<file path="src/rtl/ez8_skip_pkg.sv">
// Shared constants for the ez8 conditional-skip control path:
// skip opcodes, condition selectors and the sequencer state encoding.
package ez8_skip_pkg;

  localparam logic [3:0] OP_SKCOND = 4'b1010;
  localparam logic [3:0] OP_SKBS   = 4'b1011;
  localparam logic [3:0] OP_SKBC   = 4'b1100;

  localparam logic [2:0] SEL_EQZ = 3'd0;
  localparam logic [2:0] SEL_NEZ = 3'd1;
  localparam logic [2:0] SEL_LTZ = 3'd2;
  localparam logic [2:0] SEL_GEZ = 3'd3;
  localparam logic [2:0] SEL_GTZ = 3'd4;
  localparam logic [2:0] SEL_LEZ = 3'd5;

  typedef enum logic [1:0] {
    ST_IDLE      = 2'd0,
    ST_WAIT_OPND = 2'd1,
    ST_EVAL      = 2'd2,
    ST_SQUASH    = 2'd3
  } skip_state_e;

  function automatic logic is_skip_op(input logic [3:0] op);
    return (op == OP_SKCOND) || (op == OP_SKBS) || (op == OP_SKBC);
  endfunction

endpackage

</file>
<file path="src/rtl/skip_squash_counter.sv">
// Loadable down-counter tracking how many following instructions remain
// to be squashed; 'last' flags the decrement that retires the final one.
module skip_squash_counter #(
  parameter int SKIP_DEPTH = 1
) (
  input  logic clk,
  input  logic reset_n,
  input  logic clear,
  input  logic load,
  input  logic dec_en,
  output logic last
);

  logic [2:0] count;

  always_ff @(posedge clk or negedge reset_n) begin
    if (!reset_n) begin
      count <= '0;
    end else if (clear) begin
      count <= '0;
    end else if (load) begin
      count <= 3'(SKIP_DEPTH);
    end else if (dec_en && (count != 3'd0)) begin
      count <= count - 3'd1;
    end
  end

  assign last = dec_en && (count == 3'd1);

endmodule

</file>
<file path="src/rtl/skip_sequencer.sv">
// Sequences ez8 conditional-skip instructions: waits for the operand, hands it
// to the external evaluator, then squashes the following instructions if taken.
module skip_sequencer #(
  parameter int SKIP_DEPTH = 1,
  parameter int WAIT_LIMIT = 15
) (
  input  logic       clk,
  input  logic       reset_n,
  input  logic       flush,
  input  logic       issue_valid,
  input  logic [3:0] issue_opcode,
  input  logic [2:0] issue_selector,
  input  logic       issue_direction,
  output logic       issue_ready,
  input  logic       rd_valid,
  input  logic [7:0] reg_value,
  input  logic [7:0] accum_value,
  output logic [3:0] calc_opcode,
  output logic [2:0] calc_selector,
  output logic       calc_direction,
  output logic [7:0] calc_reg,
  output logic [7:0] calc_accum,
  input  logic       calc_skip,
  input  logic       pipe_stall,
  input  logic       next_valid,
  output logic       next_kill,
  output logic       stall_out,
  output logic       skip_taken,
  output logic       timeout_err
);

  import ez8_skip_pkg::*;

  localparam logic [7:0] WAIT_LAST = 8'(WAIT_LIMIT - 1);
  localparam logic [7:0] WAIT_MAX  = 8'(WAIT_LIMIT);

  skip_state_e state, state_nxt;
  logic [7:0]  wait_cnt;
  logic        accept;
  logic        wait_hit;
  logic        take_skip;
  logic        squash_dec;
  logic        squash_last;

  assign accept     = (state == ST_IDLE) && issue_valid && is_skip_op(issue_opcode) && !flush;
  assign wait_hit   = (wait_cnt == WAIT_LAST);
  assign take_skip  = (state == ST_EVAL) && calc_skip && !flush;
  assign squash_dec = (state == ST_SQUASH) && next_valid && !pipe_stall && !flush;

  skip_squash_counter #(
    .SKIP_DEPTH(SKIP_DEPTH)
  ) u_squash (
    .clk    (clk),
    .reset_n(reset_n),
    .clear  (flush),
    .load   (take_skip),
    .dec_en (squash_dec),
    .last   (squash_last)
  );

  always_ff @(posedge clk or negedge reset_n) begin
    if (!reset_n) begin
      state <= ST_IDLE;
    end else begin
      state <= state_nxt;
    end
  end

  always_comb begin
    state_nxt = state;
    case (state)
      ST_IDLE:      if (accept) state_nxt = ST_WAIT_OPND;
      ST_WAIT_OPND: begin
        // A read arriving on the limit cycle still counts as in time.
        if (rd_valid)      state_nxt = ST_EVAL;
        else if (wait_hit) state_nxt = ST_IDLE;
      end
      ST_EVAL:      state_nxt = calc_skip ? ST_SQUASH : ST_IDLE;
      ST_SQUASH:    if (squash_last) state_nxt = ST_IDLE;
      default:      state_nxt = ST_IDLE;
    endcase
    if (flush) state_nxt = ST_IDLE;
  end

  always_comb begin
    issue_ready = 1'b0;
    stall_out   = 1'b0;
    next_kill   = 1'b0;
    case (state)
      ST_IDLE:      issue_ready = 1'b1;
      ST_WAIT_OPND: stall_out   = 1'b1;
      ST_EVAL:      stall_out   = 1'b1;
      ST_SQUASH:    next_kill   = next_valid && !flush;
      default:      issue_ready = 1'b0;
    endcase
  end

  always_ff @(posedge clk or negedge reset_n) begin
    if (!reset_n) begin
      skip_taken     <= 1'b0;
      timeout_err    <= 1'b0;
      wait_cnt       <= '0;
      calc_opcode    <= '0;
      calc_selector  <= '0;
      calc_direction <= 1'b0;
      calc_reg       <= '0;
      calc_accum     <= '0;
    end else begin
      skip_taken  <= take_skip;
      timeout_err <= (state == ST_WAIT_OPND) && !rd_valid && wait_hit && !flush;
      if (flush) begin
        wait_cnt <= '0;
      end else if (accept) begin
        calc_opcode    <= issue_opcode;
        calc_selector  <= issue_selector;
        calc_direction <= issue_direction;
        wait_cnt       <= '0;
      end else if ((state == ST_WAIT_OPND) && !rd_valid && (wait_cnt != WAIT_MAX)) begin
        wait_cnt <= wait_cnt + 8'd1;
      end
      if ((state == ST_WAIT_OPND) && rd_valid && !flush) begin
        calc_reg   <= reg_value;
        calc_accum <= accum_value;
      end
    end
  end

endmodule

</file>
<file path="config.mk">
export PLATFORM = ihp-sg13g2
export DESIGN_NAME = skip_sequencer
export DESIGN_NICKNAME = d
export VERILOG_FILES = /design/src/rtl/ez8_skip_pkg.sv /design/src/rtl/skip_squash_counter.sv /design/src/rtl/skip_sequencer.sv
export SDC_FILE = /design/constraint.sdc
export NUM_CORES = 1
export LEC_CHECK = 0
export ABC_AREA = 1
export BUFFER_PORTS_ARGS = -buffer_cell sg13g2_buf_2
export CORE_UTILIZATION = 50
export DETAILED_ROUTE_END_ITERATION = 12
export HOLD_SLACK_MARGIN = 0.08
export PLACE_DENSITY = 0.88
export SLEW_MARGIN = 20
export SYNTH_ARGS = -nofsm -noshare
export SYNTH_HDL_FRONTEND = slang
export SYNTH_SLANG_ARGS = --single-unit
</file>
<file path="constraint.sdc">
create_clock -name clk -period 1.1 [get_ports clk]
set_input_delay 0.165 -clock clk [delete_from_list [all_inputs] [get_ports clk]]
set_output_delay 0.165 -clock clk [all_outputs]
set_load 0.1 [all_outputs]
</file>
==> flow_summary.json, run 1 <==
{
  "dp_hpwl_um": 4760,
  "rows": 20,
  "cts_tree": "built",
  "slowest_stage": "dfrbpq_2",
  "h-tree-depth": 3,
  "ys_seq_area_share_pct": 60.0,
  "p_sw_share_pct": 41.5,
  "drv_cap": 0,
  "hp-class": "in -> reg",
  "holdPathEnd": "u_squash.count[0]",
  "netlist_area_um2": 3180,
  "fin_cells": 262,
  "leakagePower_uw": 0.145,
  "gp_congestion": 0.455,
  "hold_viol": 0,
  "synthDistinctLibCells": 21,
  "portBuffers": 60,
  "crit_type": "reg -> reg",
  "fin_ws_ns": 0.0531,
  "crit_required_ns": 1.21,
  "worst_slew_pin_slew_ns": 0.221,
  "area_delta_synth_final_pct": 29.4,
  "die_w_um": 115,
  "timing.final.crit_share_pct": 95.2,
  "firstDrtPassIters": 4,
  "dpl.cell_count": 236,
  "grt_overflow": 0,
  "clk_path_buf_depth": 2,
  "grt_pass1_vias": 1390,
  "vias": 1393,
  "critical_path.cell_chain": "nand3_1, buf_1, nor3_2, nand3_1, nand2_1, nand2_1, nand3_1, nand2_1",
  "worstHoldStart": "flush",
  "drive_above_1_share_pct": 37.0,
  "rr_worst_depth": 8,
  "p_sw_uw": 2510,
  "fanout_violations": 0,
  "drtIter0Drc": 105,
  "clock_latency_ns": 0.22,
  "dr_wl_metal4_um": 103,
  "cts_buffers": 9,
  "cts.clk_slew.worst_paths_ns": 0.05,
  "clockRootBuffer": "buf_4",
  "cp.arrival_ns": 1.15,
  "worstPathMaxFanout": 4,
  "p_comb_share_pct": 43.5,
  "crit-reg2reg-capture": "wait_cnt[7]",
  "nFillCells": 279,
  "grt_max_degree": 9,
  "core_area_um2": 5990,
  "cts_hold_repair.buffers": 0,
  "viasPerCell": 5.32,
  "min_path_cells": 2,
  "start_util_pct": 53.2,
  "final_common_cell": "buf_2",
  "wl_metal2_um": 3910,
  "post-route-min-period_ns": 1.05,
  "antenna_found_initial": 0,
  "ioPinCount": 61,
  "skew_ns": 0.00765,
  "drv_slew": 0,
  "ant_nets": 0,
  "reg2reg_from": "wait_cnt[1]",
  "nNetsFinal": 289,
  "vdd_drop_max_mv": 8.38,
  "post-route-util_pct": 68.8,
  "final_cell_mix": "buf_2 (63), dfrbpq_1 (36), buf_1 (24), mux2_1 (21), inv_1 (19)",
  "dieArea_um2": 13200,
  "yosys_register_bits": 39,
  "setup_violations": 0,
  "avgRoutedWirePerCell_um": 23.3,
  "endpoint_kind": "flop",
  "postSynthAreaPerCell_um2": 19.3,
  "wl_metal3_um": 2090,
  "grt_pass1_wl_um": 8980,
  "synthCells": 165,
  "ys_warn_count": 1,
  "seqPwrFrac_pct": 45.3,
  "slowest_delay_ns": 0.21,
  "syn-num-nets": 197,
  "die_h_um": 115,
  "reg2reg_slack_ns": 0.05,
  "p_clk_share_pct": 11.2,
  "antenna_cells": 0,
  "status": "complete, no violations",
  "nWellTaps": 0,
  "route.detailed.drc": 0,
  "max_slew_margin_pct": 91.2,
  "internal-power_uw": 3530,
  "routed_wl_um": 6100,
  "clock-sinks": 39,
  "fmax_ghz": 0.955,
  "cp-start-kind": "flop",
  "power_density_nw_per_um2": 1470,
  "place_ws_ns": 0.0410,
  "grt_usage_pct": 6.35
}
-- stage by stage --
step	setup TNS (ns)	cell area, um2	total power, uW	hold WS (ns)
6_report	0	4120	6030	0.0989
5_1_grt	-0.237	4120	6230	0.0893
4_1_cts	0	4010	6040	0.0907
3_5_place_dp	0	3830	5360	0.275
3_3_place_gp	0	3830	5320	0.273
2_1_floorplan	-0.559	3210	4800	0.218
-- power by group through the flow --
stage,combinational (uW),clock [uW],sequential (uW)
after floorplan,581,0,4220
after global placement,2580,0,2750
after detailed placement,2600,0,2760
after CTS,2610,687,2740
after global routing,2710,744,2770
final,2630,675,2730
-- what timing repair did --
| item | 4_1_cts | 5_1_grt |
|---|---|---|
| setup buffers | 0 | 10 |
| resized for setup | 1 | 7 |
| endpoints found under the setup margin | 1 | 9 |
| pin swaps | 0 | 7 |
-- how the worst max path moves through the flow --
| stage | slack [ns] | startpoint | to | cells after the start |
|---|---|---|---|---|
| 6_report | 0.05 | wait_cnt[1] | wait_cnt[7] | 8 |
| 5_1_grt | -0.07 | wait_cnt[4] | wait_cnt[4] | 9 |
| 4_1_cts | 0.005 | state[0] | next_kill | 4 |
| 3_5_place_dp | 0.04 | flush | u_squash.count[1] | 8 |
| 3_3_place_gp | 0.09 | flush | state[0] | 7 |
| 2_1_floorplan | -0.07 | state[1] | wait_cnt[4] | 8 |
-- worst max-delay path, delay by kind of cell (launching register included) --
| family | cells | cell delay [ns] |
|---|---|---|
| simple gates | 7 | 0.61 |
| flops | 1 | 0.21 |
| buf+inv | 1 | 0.11 |
-- synthesized netlist by cell type --
master	n	area share (%)
dfrbpq_1	39	60
mux2_1	21	12
inv_1	19	3.2
nor2_1	16	3.6
nand2_1	14	3.2
a21oi_1	13	3.7
nand3_1	9	2.6
o21ai_1	7	2.0
nor2_2	5	1.7
nand2_2	4	1.4
nor2b_1	3	0.86
buf_2	2	0.57
nand4_1	2	0.68
nor3_1	2	0.57
nor3_2	2	1.0
xnor2_1	2	0.91
buf_4	1	0.46
nand2b_1	1	0.29
nand2b_2	1	0.46
nand3b_1	1	0.40
nor4_1	1	0.34
-- per-layer routing --
metal	vias up	part of all wire, %	global-route usage [%]
Metal2	608	64	17.9
Metal1	766	-	-
Metal3	19	34	8.52
Metal5	-	0	0
Metal4	0	1.7	0.184
-- kinds of logic (layout without fill, tap and decap cells) --
logic type / after synthesis / count (layout) / share of synthesized area, %
AO/OA/AOI/OAI: 20 / 20 / 5.70
XOR/XNOR: 2 / 2 / 0.912
buffers and inverters: 22 / 119 / 4.28
flip-flops: 39 / 39 / 60.0
multiplexers: 21 / 21 / 12.0
AND/OR/NAND/NOR: 61 / 61 / 17.1
-- area by class of cell --
| cell class | count | area [um2] | share of cell area (%) |
|---|---|---|---|
| clock inverters | 1 | 5.44 | 0.132 |
| repair buffers | 84 | 755 | 18.3 |
| inverters | 19 | 105 | 2.56 |
| flip-flops and latches | 39 | 1920 | 46.5 |
| multi-input cells | 104 | 1160 | 28.2 |
| clock buffers | 15 | 174 | 4.23 |
Power figures use the tool's default switching activity.
==> run 2, diff against run 1 <==
- PLACE_DENSITY: 0.88 -> 0.84
- SYNTH_HIERARCHICAL: not set -> 1
==> flow_summary.json, run 2 <==
{
  "wl_metal2_um": 3520,
  "internal-power_uw": 3330,
  "vdd_drop_max_mv": 9.83,
  "synth_top_area_share_pct": 58.4,
  "max_slew_margin_pct": 89.0,
  "clockRootBuffer": "buf_4",
  "fin_ws_ns": 0.0801,
  "viasPerCell": 5.24,
  "place_ws_ns": 0.0253,
  "hold_viol": 0,
  "cts_buffers": 9,
  "skew_ns": 0.00375,
  "avgRoutedWirePerCell_um": 21.9,
  "firstDrtPassIters": 4,
  "fanout_violations": 0,
  "rows": 21,
  "clock_latency_ns": 0.22,
  "synth.area.top_cells": "dfrbpq_1 (58%), mux2_1 (11%), nand2_1 (6.0%)",
  "final_common_cell": "buf_2",
  "p_comb_share_pct": 41.6,
  "syn-num-nets": 211,
  "antenna_cells": 0,
  "route.detailed.drc": 0,
  "status": "complete, no violations",
  "grt_pass1_wl_um": 9090,
  "synth_top_cell_by_area": "dfrbpq_1",
  "cp-startpoint": "state[1]",
  "synth_most_common_cell": "dfrbpq_1",
  "nNetsFinal": 300,
  "reg2reg_from": "state[1]",
  "start_util_pct": 51.1,
  "ant_nets": 0,
  "grt_overflow": 0,
  "use_metal4_pct": 0,
  "grt_max_degree": 9,
  "yosys_register_bits": 39,
  "p_sw_uw": 2260,
  "power_density_nw_per_um2": 1350,
  "crit_type": "reg -> out",
  "synthDistinctLibCells": 23,
  "fin_cells": 267,
  "routed_wl_um": 5840,
  "portBuffers": 60,
  "dr_wl_metal4_um": 39,
  "crit-reg2reg-capture": "calc_selector[0]",
  "seqPwrFrac_pct": 47.5,
  "timing.final.crit_share_pct": 92.7,
  "area_delta_synth_final_pct": 26.8,
  "dp_hpwl_um": 4830,
  "slowest_delay_ns": 0.22,
  "p_sw_share_pct": 40.4,
  "synthCells": 179,
  "antenna_found_initial": 0,
  "endpoint_kind": "output pin",
  "netlist_top_cells_count": "dfrbpq_1 (39), nand2_1 (27), inv_1 (22)",
  "worstPathMaxFanout": 5,
  "drive_above_1_share_pct": 34.8,
  "use_metal3_pct": 8.56,
  "slowest_stage": "dfrbpq_2",
  "grt_pass1_vias": 1479,
  "cts.clk_slew.worst_paths_ns": 0.04,
  "setup_violations": 0,
  "hp-class": "in -> reg",
  "clk_path_buf_depth": 2,
  "netlist_area_um2": 3270,
  "synth_ff_type": "dfrbpq_1",
  "nWellTaps": 0,
  "die_w_um": 116,
  "h-tree-depth": 3,
  "gp_congestion": 0.518,
  "rr_worst_depth": 5,
  "cts_tree": "built",
  "crit_required_ns": 0.94,
  "vias": 1400,
  "ys_warn_count": 4,
  "dieArea_um2": 13400,
  "grt_usage_pct": 6.12,
  "use_metal2_pct": 17.1,
  "grt_setup_unrepaired": "no",
  "ys_seq_area_share_pct": 58.4,
  "critical_path.cell_chain": "nand3_1, buf_1, nor2_2, buf_8",
  "busiest_layer": "Metal2",
  "leakagePower_uw": 0.163,
  "cp-start-kind": "flop",
  "reg2reg_slack_ns": 0.09,
  "core_area_um2": 6400,
  "die_h_um": 116,
  "ioPinCount": 61,
  "p_clk_share_pct": 10.9,
  "final_cell_mix": "buf_2 (62), dfrbpq_1 (37), nand2_1 (27), inv_1 (23), mux2_1 (20)",
  "drv_cap": 0,
  "worst_slew_pin_slew_ns": 0.277,
  "fmax_ghz": 0.981,
  "dpl.cell_count": 257,
  "clock-sinks": 39,
  "cp.arrival_ns": 0.85,
  "endpoint": "next_kill",
  "postSynthAreaPerCell_um2": 18.3,
  "wl_metal3_um": 2290,
  "drtIter0Drc": 79,
  "post-route-min-period_ns": 1.02,
  "drv_slew": 0
}
[run 2: cell type report]
cell class              count  area, um2
clock inverters             1       5.44
clock buffers               9        131
multi-input cells         113       1200
repair buffers             81        764
fillers                   335       2250
flip-flops and latches     39       1910
inverters                  24        134
[run 2: power by group through the flow]
| stage | clock network [uW] | logic (uW) | registers [uW] |
|---|---|---|---|
| detailed placement | 0 | 2340 | 2680 |
| floorplan | 0 | 435 | 4060 |
| global route | 664 | 2400 | 2700 |
| CTS | 620 | 2340 | 2660 |
| finish | 608 | 2330 | 2660 |
| global placement | 0 | 2320 | 2670 |
[run 2: worst min path at each step]
stage	cells after the start	slack, ns	startpoint	endpoint
final	2	0.10	issue_opcode[1]	calc_opcode[2]
after floorplan	1	0.25	issue_opcode[2]	calc_opcode[1]
after global placement	1	0.27	calc_opcode[3]	calc_opcode[3]
after global routing	2	0.09	issue_opcode[1]	calc_opcode[2]
after detailed placement	1	0.28	calc_opcode[3]	calc_opcode[3]
after CTS	2	0.1	issue_opcode[1]	calc_opcode[2]
[run 2: repair_timing]
action | 4_1_cts | 5_1_grt
setup endpoints to repair | 1 | 6
gates cloned | 0 | 0
hold buffers | 0 | 0
endpoints found under the hold margin | 0 | 0
resized for setup | 1 | 4
pin swaps | 0 | 1
setup buffers | 0 | 1
[run 2: routing by layer]
layer,share of wire [%],vias up
Metal1,-,786
Metal4,0.67,0
Metal2,60,604
Metal5,0,-
Metal3,39,10
[run 2: metrics by stage]
step	cell area, um2	power, uW	util (%)	hold WS, ns	TNS [ns]
3_5_place_dp	3980	5020	62.2	0.278	0
4_1_cts	4120	5620	64.4	0.0973	0
5_1_grt	4150	5770	64.8	0.0918	0
6_report	4150	5590	64.8	0.103	0
2_1_floorplan	3280	4500	-	0.246	-0.00462
3_3_place_gp	3980	4990	62.2	0.273	0
[run 2: cell families (layout without fill, tap and decap cells)]
family	after synthesis	count (layout)	synth area share, %
simple gates	78	78	20.6
buf+inv	27	115	5.27
compound gates	12	12	3.38
flops	39	39	58.4
mux	20	20	11.1
xor+xnor	3	3	1.33
[run 2: critical path, delay by kind of cell, from the launching register on]
| family | cells | cell delay, ns |
|---|---|---|
| buffers and inverters | 2 | 0.23 |
| and+or+nand+nor | 2 | 0.19 |
| DFF | 1 | 0.22 |
